===== src/rtl/i2c_seg_target.sv =====
// -----------------------------------------------------------------------------
// i2c_seg_target
// I2C target receiver that models the seven-segment driver on the ALU board
// display bus. SCL/SDA are oversampled with the system clock. Write transactions
// to DEV_ADDR are decoded as <addr+W> <pointer> <data>*, and the data bytes land
// in a small register file. Matching bytes are ACKed by pulling SDA low.
//
// Ports:
//   clk_i      system clock (100 MHz)
//   reset_ni   synchronous active-low reset
//   scl_i      SCL line level (asynchronous)
//   sda_i      SDA line level (asynchronous)
//   sda_oe_o   1 = pull SDA low (ACK), 0 = release
//   regs_o     register file contents, regs_o[i] is register i
//   wr_stb_o   one-cycle pulse when a data byte is committed
//   wr_addr_o  register index written, valid with wr_stb_o
//   busy_o     high from a detected START until the following STOP
// -----------------------------------------------------------------------------
module i2c_seg_target #(
    parameter logic [6:0] DEV_ADDR  = 7'h70,
    parameter int         NUM_REGS  = 4,
    parameter int         REG_WIDTH = 8
) (
    input  logic                                 clk_i,
    input  logic                                 reset_ni,
    input  logic                                 scl_i,
    input  logic                                 sda_i,
    output logic                                 sda_oe_o,
    output logic [NUM_REGS-1:0][REG_WIDTH-1:0]   regs_o,
    output logic                                 wr_stb_o,
    output logic [$clog2(NUM_REGS)-1:0]          wr_addr_o,
    output logic                                 busy_o
);

    localparam int PTR_W = $clog2(NUM_REGS);

    typedef enum logic [2:0] {
        S_IDLE, S_ADDR, S_ADDR_ACK, S_PTR, S_PTR_ACK, S_DATA, S_DATA_ACK, S_IGNORE
    } state_t;

    logic             r_scl_s1, r_scl_s2, r_scl_d;
    logic             r_sda_s1, r_sda_s2, r_sda_d;
    state_t           r_state, w_state_nx;
    logic [3:0]       r_bit_cnt, w_bit_cnt_nx;
    logic [6:0]       r_shift, w_shift_nx;
    logic [PTR_W-1:0] r_ptr, w_ptr_nx;
    logic             r_ack, w_ack_nx;
    logic             w_wr_en;

    logic             w_scl_rise, w_scl_fall, w_start, w_stop, w_last_bit;
    logic [7:0]       w_byte;

    // Bus events on the synchronized lines; START/STOP require SCL stably high
    // so a simultaneous SCL edge is never mistaken for one.
    assign w_scl_rise = r_scl_s2 & ~r_scl_d;
    assign w_scl_fall = ~r_scl_s2 & r_scl_d;
    assign w_start    = r_scl_s2 & r_scl_d & ~r_sda_s2 & r_sda_d;
    assign w_stop     = r_scl_s2 & r_scl_d & r_sda_s2 & ~r_sda_d;
    assign w_byte     = {r_shift, r_sda_s2};
    assign w_last_bit = w_scl_rise && (r_bit_cnt == 4'd7);

    // Two-stage synchronizers plus edge-detect history, preset to idle bus.
    always_ff @(posedge clk_i) begin
        if (!reset_ni) begin
            r_scl_s1 <= 1'b1; r_scl_s2 <= 1'b1; r_scl_d <= 1'b1;
            r_sda_s1 <= 1'b1; r_sda_s2 <= 1'b1; r_sda_d <= 1'b1;
        end else begin
            r_scl_s1 <= scl_i;    r_scl_s2 <= r_scl_s1; r_scl_d <= r_scl_s2;
            r_sda_s1 <= sda_i;    r_sda_s2 <= r_sda_s1; r_sda_d <= r_sda_s2;
        end
    end

    // Next-state logic: START/STOP override everything, otherwise per state.
    always_comb begin
        w_state_nx   = r_state;
        w_bit_cnt_nx = r_bit_cnt;
        w_shift_nx   = r_shift;
        w_ptr_nx     = r_ptr;
        w_ack_nx     = r_ack;
        w_wr_en      = 1'b0;
        if (w_start) begin
            w_state_nx   = S_ADDR;
            w_bit_cnt_nx = 4'd0;
            w_ack_nx     = 1'b0;
        end else if (w_stop) begin
            w_state_nx   = S_IDLE;
            w_bit_cnt_nx = 4'd0;
            w_ack_nx     = 1'b0;
        end else begin
            case (r_state)
                S_ADDR, S_PTR, S_DATA: begin
                    if (w_scl_rise) begin
                        w_shift_nx   = w_byte[6:0];
                        w_bit_cnt_nx = r_bit_cnt + 4'd1;
                    end else begin
                        w_shift_nx   = r_shift;
                    end
                    if (w_last_bit) begin
                        if (r_state == S_ADDR) begin
                            // Only a write to our address is accepted; reads are NACKed.
                            if ((w_byte[7:1] == DEV_ADDR) && !w_byte[0]) begin
                                w_state_nx = S_ADDR_ACK;
                            end else begin
                                w_state_nx = S_IGNORE;
                            end
                        end else if (r_state == S_PTR) begin
                            if ({24'd0, w_byte} < $unsigned(NUM_REGS)) begin
                                w_ptr_nx   = w_byte[PTR_W-1:0];
                                w_state_nx = S_PTR_ACK;
                            end else begin
                                w_state_nx = S_IGNORE;
                            end
                        end else begin
                            w_wr_en    = 1'b1;
                            w_ptr_nx   = (r_ptr == PTR_W'(NUM_REGS - 1)) ? '0 : r_ptr + 1'b1;
                            w_state_nx = S_DATA_ACK;
                        end
                    end else begin
                        w_state_nx = r_state;
                    end
                end
                S_ADDR_ACK, S_PTR_ACK, S_DATA_ACK: begin
                    // First SCL fall after bit 8 opens the ACK, the next one
                    // (end of the 9th clock) closes it and starts a new byte.
                    if (w_scl_fall) begin
                        if (!r_ack) begin
                            w_ack_nx = 1'b1;
                        end else begin
                            w_ack_nx     = 1'b0;
                            w_bit_cnt_nx = 4'd0;
                            w_state_nx   = (r_state == S_ADDR_ACK) ? S_PTR : S_DATA;
                        end
                    end else begin
                        w_ack_nx = r_ack;
                    end
                end
                S_IDLE, S_IGNORE: begin
                    w_state_nx = r_state;
                end
                default: begin
                    w_state_nx   = S_IDLE;
                    w_bit_cnt_nx = 4'd0;
                    w_ack_nx     = 1'b0;
                end
            endcase
        end
    end

    // FSM, datapath and registered outputs.
    always_ff @(posedge clk_i) begin
        if (!reset_ni) begin
            r_state   <= S_IDLE;
            r_bit_cnt <= 4'd0;
            r_shift   <= 7'd0;
            r_ptr     <= '0;
            r_ack     <= 1'b0;
            sda_oe_o  <= 1'b0;
            regs_o    <= '0;
            wr_stb_o  <= 1'b0;
            wr_addr_o <= '0;
            busy_o    <= 1'b0;
        end else begin
            r_state   <= w_state_nx;
            r_bit_cnt <= w_bit_cnt_nx;
            r_shift   <= w_shift_nx;
            r_ptr     <= w_ptr_nx;
            r_ack     <= w_ack_nx;
            sda_oe_o  <= r_ack;
            wr_stb_o  <= w_wr_en;
            if (w_wr_en) begin
                regs_o[r_ptr] <= w_byte;
                wr_addr_o     <= r_ptr;
            end
            if (w_start) begin
                busy_o <= 1'b1;
            end else if (w_stop) begin
                busy_o <= 1'b0;
            end
        end
    end

endmodule


===== config.mk =====
export PLATFORM = asap7
export DESIGN_NAME = i2c_seg_target
export DESIGN_NICKNAME = d
export VERILOG_FILES = /design/src/rtl/i2c_seg_target.sv
export SDC_FILE = /design/constraint.sdc
export NUM_CORES = 1
export LEC_CHECK = 0
export ABC_AREA = 1
export BUFFER_PORTS_ARGS = -buffer_cell BUFx2_ASAP7_75t_R
export CAP_MARGIN = 10
export CORE_UTILIZATION = 61
export CORNER = WC
export CTS_CLUSTER_DIAMETER = 20
export DETAILED_ROUTE_END_ITERATION = 10
export GPL_TIMING_DRIVEN = 0
export PLACE_DENSITY = 0.83
export SYNTH_ARGS = -nofsm -noshare
export SYNTH_HDL_FRONTEND = slang
export SYNTH_SLANG_ARGS = --single-unit

===== constraint.sdc =====
# times in ps, capacitances in fF
create_clock -name clk_i -period 1110 [get_ports clk_i]
set_clock_uncertainty 5 [all_clocks]
set_input_delay 222 -clock clk_i [delete_from_list [all_inputs] [get_ports clk_i]]
set_output_delay 222 -clock clk_i [all_outputs]
set_load 10 [all_outputs]

## After elaboration in Yosys (flattened, before gate mapping)

Index checks and enable logic that the tools add are counted.

| word-level totals | value |
|---|---|
| memories | 0 |
| latch bits | 0 |
| input port bits | 4 |
| RAM bits | 0 |
| logic and storage cells | 107 |
| bits in registers | 60 |
| memory bits (read-only) | 0 |
| output and inout bits | 37 |

| operators by class | value |
|---|---|
| muxes and demuxes | 30 |
| div/mod/pow operators | 0 |
| $lt $le $gt $ge | 3 |
| equal/unequal tests | 19 |
| add/sub/neg operators | 2 |
| reductions and logical operators | 17 |
| $mul | 0 |
| bitwise operators | 16 |
| shifts and indexed selects | 0 |

Operators by type and width:

| cell | count |
|---|---|
| $bwmux 32 | 1 |
| $mux 3 | 7 |
| $demux 8 s2 | 1 |
| $reduce_and 4->1 | 4 |
| $eq 3x3->1 const B | 4 |
| $mux 4 | 3 |
| $ne 4x4->1 const B | 3 |
| $mux 1 | 11 |
| $not 1->1 | 9 |
| $reduce_or 3->1 | 3 |
| $lt 8x3->1 const B | 1 |
| $mux 2 | 4 |
| $mux 8 | 1 |
| $ne 2x2->1 const B | 4 |
| $pmux 4 s2 | 1 |
| $and 1x1->1 | 7 |
| $eq 7x7->1 const B | 1 |
| $eq 3x2->1 const B | 2 |
| $pmux 3 s2 | 1 |
| $reduce_and 6->1 | 1 |
| $add 4x1->4 const B | 1 |
| $eq 4x3->1 const B | 1 |
| $reduce_bool 2->1 | 2 |
| $eq 3x1->1 const B | 1 |
| other kinds (11) | 13 |

## Logic depth before layout (Yosys ltp)

Gate-level depths: netlist of run 1.

| depth | value |
|---|---|
| word-level depth | 8 |
| gate-level depth with buffers | 8 |
| gate-level depth less buffers | 8 |

## Least setup slack after synthesis of run 1

No wires, ideal clock.

| timing path | value |
|---|---|
| path kind | input to register |
| start | in reset_ni |
| end | reg regs_o[16] in the netlist's numbering |
| library setup time | 29.9 ps |
| arrival | 432.0 ps |
| buffers on the path | 3 |
| data required time | 1,075.1 ps |
| stages on the path | 5 |
| slack | 643.2 ps |
| path through | BUFx2 INVx1 BUFx2 BUFx2 AOI21x1 |

RTL lines:

| item | RTL line | text |
|---|---|---|
| from (decl) | 25 | `input logic reset_ni,` |
| to (signal, indexed assignment) | 171 | `regs_o[r_ptr] <= w_byte;` |
| to (decl) | 29 | `output logic [NUM_REGS-1:0][REG_WIDTH-1:0] regs_o,` |

No word-level cell between the ends.

## Worst setup path in the final report of run 1

| timing path | value |
|---|---|
| start | reg wr_addr_o[1] |
| end | out wr_addr_o[1] |

RTL lines:

| item | RTL line | text |
|---|---|---|
| from (decl) | 31 | `output logic [$clog2(NUM_REGS)-1:0] wr_addr_o,` |
| from (signal assigned) | 172 | `wr_addr_o <= r_ptr;` |

No word-level cell between the ends.

==> results_dict.tcl, run 1 <==
set metrics [dict create \
    status "finished, final reports clean" \
    grt_use_total 0.0877 \
    root_buffer "BUFx2" \
    grt_pass1_wl_um 1280 \
    yosys_warnings 1 \
    ios 41 \
    arrival_ps 273 \
    max_freq_mhz 2000 \
    rsz0062_at_grt "false" \
    hold_path.class "reg -> reg" \
    synth-seq-cells 60 \
    p_leak_nw 707 \
    syn-mean-instance-area_um2 0.131 \
    place_hpwl_um 586 \
    cts-resized-gates 0 \
    place_congestion 0.560 \
    grt_pass1_vias 2924 \
    layout-drive-gt1-share 0.287 \
    overflow 0 \
    ys_seq_area_frac 0.382 \
    core-area_um2 71.9 \
    synth_fp_nets 353 \
    syn_to_final_growth_pct 15.9 \
    synth_largest_area_cell "DFFHQNx1" \
    fin_crit_sh 0.450 \
    power_density_nw_per_um2 2090 \
    yosys-top-cells-count "DFFHQNx1, INVx1, AOI21x1" \
    dieHeight_um 10.7 \
    finalWirelength_um 763 \
    critPathMaxFanout 2 \
    drtIter0Drc 30 \
    p_total_w 0.000111 \
    port_buffers 39 \
    synth_cell_type_count 30 \
    rows 31 \
    fp.dieW_um 10.7 \
    ant_nets 0 \
    path_class "reg -> out" \
    cpPeakStageDelay_ps 97 \
    slew_headroom 0.641 \
    required_ps 883 \
    wl_per_cell_um 1.64 \
    fin_crit_ps 500 \
    path_clk_slew_ps 53 \
    syn-cell-area_um2 45.8 \
    clk_latency_ps 94 \
    path_cells "INVx1, BUFx2" \
    synth-main-ff-cell "DFFHQNx1" \
    vdd_ir_drop_max_mv 0.722 \
    syn_inst 349 \
    synthMostInstantiatedCell "DFFHQNx1" \
    cts_made_buffers 9 \
    cts_sinks 60 \
    synth_area_leaders "DFFHQNx1, AOI21x1, NAND3x1" \
    final.setup.tns_ps 0 \
    htree_levels 3 \
    drt-pass1-iter-count 3 \
    synth_top_cell_area_share 0.382 \
    nets 403 \
    diodes 0 \
    die_area_um2 114 \
    via_per_inst 6.55 \
    clk_path_buf_depth 2 \
    finalHoldViolations 0 \
    async_reset_ff_frac 0 \
    post-cts-setup-buffer-count 0 \
    grt_max_degree 12 \
    crit_path_start_kind "flip-flop" \
    holdBufCountCts 0 \
    drv_cap 0 \
    critPathCaptureType "output port" \
    start_util 0.637 \
    post-route-drc-count 0 \
    setup_violations 0 \
    finalMaxSlewViolations 0 \
    worst_pin_slew_ps 115 \
    cpMaxStageDelayCell "DFFHQNx1" \
    num_vias 3052 \
    tritoncts "built" \
]
-- logic make-up after synthesis --
kind of cell           after synthesis  synth area share
flip-flops                          60             0.382
XOR/XNOR                             2           0.00700
AND/OR/NAND/NOR                     94             0.248
buffers and inverters               82             0.100
AO/OA/AOI/OAI                      111             0.263
-- worst max-delay path, delay by kind of cell, from the launching register on --
family   cells  cell delay, ps
buf+inv      2              81
flops        1              97
-- cell type report --
| class | instances | area, um^2 |
|---|---|---|
| Tap cell | 62 | 1.81 |
| Fill cell | 365 | 18.8 |
| Buffer | 18 | 1.66 |
| Sequential cell | 60 | 17.5 |
| Multi-Input combinational cell | 207 | 23.7 |
| Timing Repair Buffer | 39 | 2.84 |
| Inverter | 64 | 2.92 |
| Clock inverter | 1 | 0.0729 |
| Clock buffer | 15 | 2.58 |
-- cells in the final DEF (no fill, tap or decap), types with 4 or more instances in the layout --
cell / instances
AND2x2: 6
AND3x1: 4
OA21x2: 17
BUFx2: 62
NAND2x1: 12
NAND3x1: 21
NOR2x2: 4
OAI21x1: 24
DFFHQNx1: 60
INVx1: 59
AO21x1: 25
NOR2x1: 16
OR4x1: 16
AOI21x1: 44
-- power by group --
| part | internal, W | leakage [nW] | total, W | switching [W] |
|---|---|---|---|---|
| sequential | 0.0000503 | 155 | 0.0000507 | 0.000000277 |
| combinational | 0.00000116 | 500 | 0.00000440 | 0.00000274 |
| clock | 0.0000366 | 52.0 | 0.0000559 | 0.0000192 |
| total | 0.0000881 | 707 | 0.000111 | 0.0000223 |
-- registers in the layout, indices dropped and copies added, names as in the netlist, 2 cells and up --
register,count
wr_addr_o,2
r_state,3
r_bit_cnt,4
r_ptr,2
r_shift,7
regs_o,32
-- stage by stage --
step	setup WS (ps)	utilization	cell area, um^2	hold slack (ps)	cells
4_1_cts	609	0.739	53.1	61.3	466
3_5_place_dp	611	0.702	50.4	63.3	450
5_1_grt	595	0.739	53.1	63.4	466
6_report	610	0.739	53.1	59.1	466
3_3_place_gp	614	0.702	50.4	62.5	450
2_1_floorplan	643	-	45.8	62.4	349
-- path summary, 6_finish.rpt --
path                startpoint  depth (start not counted)           end  slack (ps)
hold reg to reg       r_scl_s1                          1      r_scl_s2          59
hold / removal        r_scl_s1                          1      r_scl_s2          59
setup / recovery  wr_addr_o[1]                          2  wr_addr_o[1]         610
setup reg to reg  r_bit_cnt[0]                          6    regs_o[26]         683
-- layer usage --
metal  vias up  track usage  wire [um]
M6           0            0          0
M1        1245            -          -
M5           0       0.0240         19
M7           -            0          0
M3         135        0.181        381
M2        1646        0.189        289
M4          26       0.0328         72
(Power assumes the default switching activity.)
==> run 2, diff against run 1 <==
==> config.mk (replaced) <==
export PLATFORM = asap7
export DESIGN_NAME = i2c_seg_target
export DESIGN_NICKNAME = d
export VERILOG_FILES = /design/src/rtl/i2c_seg_target.sv
export SDC_FILE = /design/constraint.sdc
export NUM_CORES = 1
export LEC_CHECK = 0
export ABC_AREA = 0
export BUFFER_PORTS_ARGS = -buffer_cell BUFx2_ASAP7_75t_R
export CAP_MARGIN = 10
export CORE_UTILIZATION = 52
export CORNER = WC
export CTS_CLUSTER_DIAMETER = 20
export DETAILED_ROUTE_END_ITERATION = 10
export GPL_TIMING_DRIVEN = 0
export PLACE_DENSITY = 0.76
export SYNTH_ARGS = -nofsm -noshare
export SYNTH_HDL_FRONTEND = slang
export SYNTH_SLANG_ARGS = --single-unit
==> constraint.sdc (replaced) <==
# times in ps, capacitances in fF
create_clock -name clk_i -period 404 [get_ports clk_i]
set_clock_uncertainty 5 [all_clocks]
set_input_delay 80.8 -clock clk_i [delete_from_list [all_inputs] [get_ports clk_i]]
set_output_delay 80.8 -clock clk_i [all_outputs]
set_load 10 [all_outputs]
==> run 2 against run 1 <==
- the flow now finishes with violations (negative setup slack)
- routed wire length grew 1.6%
- final area shrank 1.6%
- first-iteration DRC count grew 87%
- synthesized area shrank 7.3%
- combinational power grew 130%
- critical path depth increased by 5
- total power rose to 2.5 times the previous value
- critical path type is now reg -> reg
==> results_dict.tcl, run 2 <==
set metrics [dict create \
    overflow 0 \
    finalWirelength_um 775 \
    async_reset_ff_frac 0 \
    regMostFlops "regs_o" \
    diodes 0 \
    min_to "r_scl_s1" \
    max_freq_mhz 2260 \
    via_per_inst 6.13 \
    layout-drive-gt1-share 0.496 \
    wl_m2_um 330 \
    ios 41 \
    path_clk_slew_ps 46 \
    ys_seq_area_frac 0.412 \
    finalHoldViolations 0 \
    tritoncts "built" \
    path_class "reg -> reg" \
    nets 407 \
    grt_max_degree 11 \
    drtIter0Drc 56 \
    setup_violations 28 \
    crit_start "r_bit_cnt[2]" \
    m3_length_um 355 \
    core-area_um2 79.9 \
    die_area_um2 122 \
    critPathCaptureType "flip-flop" \
    yosys_warnings 1 \
    p_leak_nw 892 \
    fin_crit_sh 1.09 \
    drt-pass1-iter-count 3 \
    synth_top_cell_area_share 0.412 \
    fp.dieW_um 11.0 \
    rr_worst_depth 7 \
    synth-seq-cells 60 \
    largestRegisters "regs_o: 32 flops, r_shift: 7 flops, r_bit_cnt: 4 flops" \
    syn_to_final_growth_pct 23.1 \
    syn-cell-area_um2 42.4 \
    r2r-start "r_bit_cnt[2]" \
    finalMaxSlewViolations 0 \
    path_cells "OR3x1, OR5x1, OR4x1, BUFx6f, BUFx12f, NAND2x1, OA211x2" \
    wl_per_cell_um 1.64 \
    largest_reg_flops 32 \
    vdd_ir_drop_max_mv 2.02 \
    cpPeakStageDelay_ps 98 \
    synthMostInstantiatedCell "INVx1" \
    slew_headroom 0.668 \
    port_buffers 39 \
    syn_inst 347 \
    root_buffer "BUFx2" \
    synth_fp_nets 351 \
    clk_path_buf_depth 2 \
    critPathMaxFanout 8 \
    start_util 0.531 \
    worst_pin_slew_ps 106 \
    clk_latency_ps 93 \
    grt_pass1_vias 2700 \
    final_cell_mix "BUFx2, DFFHQNx1, INVx1" \
    arrival_ps 509 \
    rsz0062_at_grt "true" \
    grt_pass1_wl_um 1220 \
    synth_largest_area_cell "DFFHQNx1" \
    required_ps 471 \
    synth-main-ff-cell "DFFHQNx1" \
    fin_crit_ps 442 \
    finalInstanceArea_um2 52.2 \
    ant_nets 0 \
    post_dp_cell_area_um2 47.5 \
    ff2ff_setup_slack_ps -38 \
    place_congestion 0.543 \
    dieHeight_um 11.0 \
    final_util 0.654 \
    cts_made_buffers 9 \
    synth_cell_type_count 26 \
    status "finished with violations" \
    violations "negative setup slack" \
    worst_slack_ps -38.0 \
    synth_area_leaders "DFFHQNx1, OA211x2, NAND2x1" \
    crit_path_start_kind "flip-flop" \
    post-route-drc-count 0 \
    cpMaxStageDelayCell "DFFHQNx1" \
    rows 33 \
    p_total_w 0.000278 \
    min_from "scl_i" \
    cts_sinks 60 \
    htree_levels 3 \
    syn-mean-instance-area_um2 0.122 \
    final_common_cell "BUFx2" \
    final.setup.tns_ps -494 \
    place_hpwl_um 530 \
    num_vias 2899 \
    hold_path.class "in -> reg" \
    drv_cap 0 \
    reg2reg_to "regs_o[29]" \
    power_density_nw_per_um2 5320 \
    yosys-top-cells-count "INVx1, DFFHQNx1, NAND2x1" \
    grt_use_total 0.0774 \
    wl_m4_um 65 \
    whs_path_depth 4 \
]
[run 2: stage by stage]
stage,hold slack (ps),setup slack [ps],cells
after floorplan,62.4,-60.3,347
after global placement,63.2,-95.1,452
after detailed placement,63.5,-93.4,452
after CTS,23.8,-65.6,467
after global routing,20.4,-48.0,473
final,27.0,-38.0,473
[run 2: report_power, final]
| group | switching [W] | internal (W) | leakage, nW |
|---|---|---|---|
| sequential | 0.000000543 | 0.000138 | 155 |
| combinational | 0.00000546 | 0.00000408 | 696 |
| clock | 0.0000491 | 0.0000793 | 40.5 |
[run 2: area by class of cell]
cell class / count / area [um^2]
Timing Repair Buffer: 79 / 7.17
Multi-Input combinational cell: 163 / 17.2
Inverter: 61 / 2.70
Fill cell: 387 / 27.6
Clock buffer: 15 / 2.17
Buffer: 29 / 3.51
Sequential cell: 60 / 17.5
Tap cell: 66 / 1.92
[run 2: metal layers]
metal / track usage / up-vias / part of all wire
M6: 0 / 0 / 0
M7: 0 / - / 0
M2: 0.182 / 1545 / 0.43
M4: 0.0306 / 29 / 0.084
M3: 0.142 / 132 / 0.46
M5: 0.0259 / 0 / 0.031
M1: - / 1193 / -
[run 2: worst max path at each step]
stage	endpoint	slack, ps
floorplan	regs_o[30]	-60
global placement	regs_o[19]	-95
detailed placement	regs_o[6]	-93
CTS	regs_o[30]	-66
global route	regs_o[29]	-48
finish	regs_o[29]	-38
[run 2: critical path, delay by kind of cell (launching register included)]
family,cells,cell delay [ps]
and+or+nand+nor,4,210
DFF,1,98
buffers and inverters,2,68
AOI/OAI and AO/OA,1,41
[run 2: logic make-up after synthesis]
| logic type | count (synthesis) | share of synthesized area |
|---|---|---|
| xor gates and xnor gates | 1 | 0.00378 |
| AOI/OAI and AO/OA | 66 | 0.178 |
| DFF | 60 | 0.412 |
| buffers and inverters | 124 | 0.201 |
| and+or+nand+nor | 96 | 0.206 |
[run 2: timing repair]
item,in CTS,in global routing
cloned,3,2
endpoints found under the setup margin,40,44
pin swaps,14,23
setup buffers,12,23
hold buffers,2,0
endpoints found under the hold margin,2,0
gates resized for setup,28,30
==> run 3, diff against run 2 <==
--- a/config.mk
+++ b/config.mk
@@ -14,6 +14,7 @@
 export DETAILED_ROUTE_END_ITERATION = 10
 export GPL_TIMING_DRIVEN = 0
 export PLACE_DENSITY = 0.76
+export REMOVE_ABC_BUFFERS = 1
 export SYNTH_ARGS = -nofsm -noshare
 export SYNTH_HDL_FRONTEND = slang
 export SYNTH_SLANG_ARGS = --single-unit
==> run 3 against run 2 <==
- the run still ends with negative setup slack unresolved
- hold slack got worse by 2.2 ps
- via count decreased by 6.0%
- first-iteration DRC count decreased by 34%
- critical endpoint is now regs_o[28]
- largest cell class unchanged
- largest power group unchanged
- highest routed layer unchanged
==> results_dict.tcl, run 3 (synthesized netlist as in run 2, its figures left out) <==
set metrics [dict create \
    status "finished with violations" \
    violations "negative setup slack" \
    cpMaxStageDelayCell "DFFHQNx1" \
    grt_max_degree 56 \
    cp_top_family "simple AND/OR/NAND/NOR gates" \
    final_common_cell "BUFx2" \
    largest_reg_flops 32 \
    grt_use_total 0.0705 \
    overflow 0 \
    place_congestion 0.536 \
    drt-pass1-iter-count 3 \
    required_ps 472 \
    min_from "sda_i" \
    ff2ff_setup_slack_ps -26 \
    p_leak_nw 677 \
    r2r-start "r_bit_cnt[3]" \
    fp.dieW_um 11.0 \
    cts_sinks 60 \
    min_to "r_sda_s1" \
    vdd_ir_drop_max_mv 1.69 \
    final.setup.tns_ps -328 \
    crit_start "r_bit_cnt[3]" \
    critPathBufInv 2 \
    m3_length_um 319 \
    grt_pass1_wl_um 1130 \
    rsz0062_at_grt "true" \
    multi_input_area_um2 17.2 \
    worst_pin_slew_ps 249 \
    diodes 0 \
    post-route-drc-count 0 \
    p_total_w 0.000260 \
    place_hpwl_um 439 \
    tritoncts "built" \
    fin_crit_sh 1.06 \
    path_cells "INVx1, OR5x1, OR4x2, BUFx6f, NAND2x1, OA211x2" \
    reg2reg_to "regs_o[28]" \
    drv_cap 0 \
    setup_violations 16 \
    cts_made_buffers 9 \
    drtIter0Drc 37 \
    regMostFlops "regs_o" \
    critPathCaptureType "flip-flop" \
    regArea_um2 17.5 \
    finalMaxSlewViolations 0 \
    rr_worst_depth 6 \
    start_util 0.531 \
    final_cell_mix "BUFx2, INVx1, DFFHQNx1" \
    nets 367 \
    num_vias 2726 \
    arrival_ps 498 \
    fin_crit_ps 430 \
    fillers 424 \
    power_density_nw_per_um2 5630 \
    path_class "reg -> reg" \
    finalWirelength_um 699 \
    worst_slack_ps -26.0 \
    wl_m2_um 290 \
    max_freq_mhz 2330 \
    root_buffer "BUFx2" \
    htree_levels 3 \
    rows 33 \
    grt_pass1_vias 2588 \
    dieHeight_um 11.0 \
    largestRegisters "regs_o: 32 flops, r_shift: 7 flops, r_bit_cnt: 4 flops" \
    clk_latency_ps 95 \
    layout-drive-gt1-share 0.429 \
    clk_path_buf_depth 2 \
    path_clk_slew_ps 47 \
    syn_to_final_growth_pct 8.93 \
    dp_slack_ps -111 \
    wl_per_cell_um 1.61 \
    ios 41 \
    cpPeakStageDelay_ps 106 \
    ant_nets 0 \
    port_buffers 40 \
    critPathMaxFanout 8 \
    core-area_um2 79.9 \
    hold_path.class "in -> reg" \
    die_area_um2 122 \
    wl_m4_um 59 \
    slew_headroom 0.221 \
    crit_path_start_kind "flip-flop" \
    finalHoldViolations 0 \
    via_per_inst 6.28 \
    whs_ps 24.9 \
    whs_path_depth 4 \
]
## run 3: per-stage QoR
| step | area [um^2] | instances | utilization |
|---|---|---|---|
| 2_1_floorplan | 36.6 | 284 | - |
| 3_3_place_gp | 41.4 | 390 | 0.519 |
| 3_5_place_dp | 41.4 | 390 | 0.519 |
| 4_1_cts | 45.4 | 424 | 0.568 |
| 5_1_grt | 46.2 | 434 | 0.579 |
| 6_report | 46.2 | 434 | 0.579 |
## run 3: cell type report
cell class                 count  share of cell area
clock buffer                  15              0.0391
clock inverter                 1             0.00158
inverter                      61              0.0577
multi-input combinational    164               0.371
sequential                    60               0.379
tap                           66              0.0416
timing repair buffer          67               0.110
## run 3: power by group
group	internal, W	total (W)	switching (W)	leakage [nW]
clock network	0.0000626	0.000113	0.0000501	32.6
logic	0.00000311	0.00000821	0.00000462	488
registers	0.000138	0.000139	0.000000924	156
## run 3: how the worst max path moves through the flow
stage               cells after the start         end  slack (ps)
finish                                  6  regs_o[28]         -26
global route                            6  regs_o[26]         -34
CTS                                     6  regs_o[25]         -19
detailed placement                      5  regs_o[31]        -111
global placement                        5  r_state[2]        -107
floorplan                               5  regs_o[24]         -71
## run 3: worst min-delay path: cells and delay by family
family / cells / cell delay, ps
buffers and inverters: 3 / 60
and+or+nand+nor: 1 / 10
## run 3: layer usage
layer	track usage	part of all wire
M4	0.0207	0.084
M2	0.158	0.41
M6	0	0
M7	0	0
M3	0.131	0.46
M5	0.0372	0.044
## run 3: timing repair
item | in CTS | in global routing
hold buffers | 2 | 0
cloned | 1 | 1
pin swaps | 5 | 3
gates resized for setup | 11 | 2
setup endpoints to repair | 47 | 34
endpoints found under the hold margin | 2 | 0
setup buffers | 15 | 9
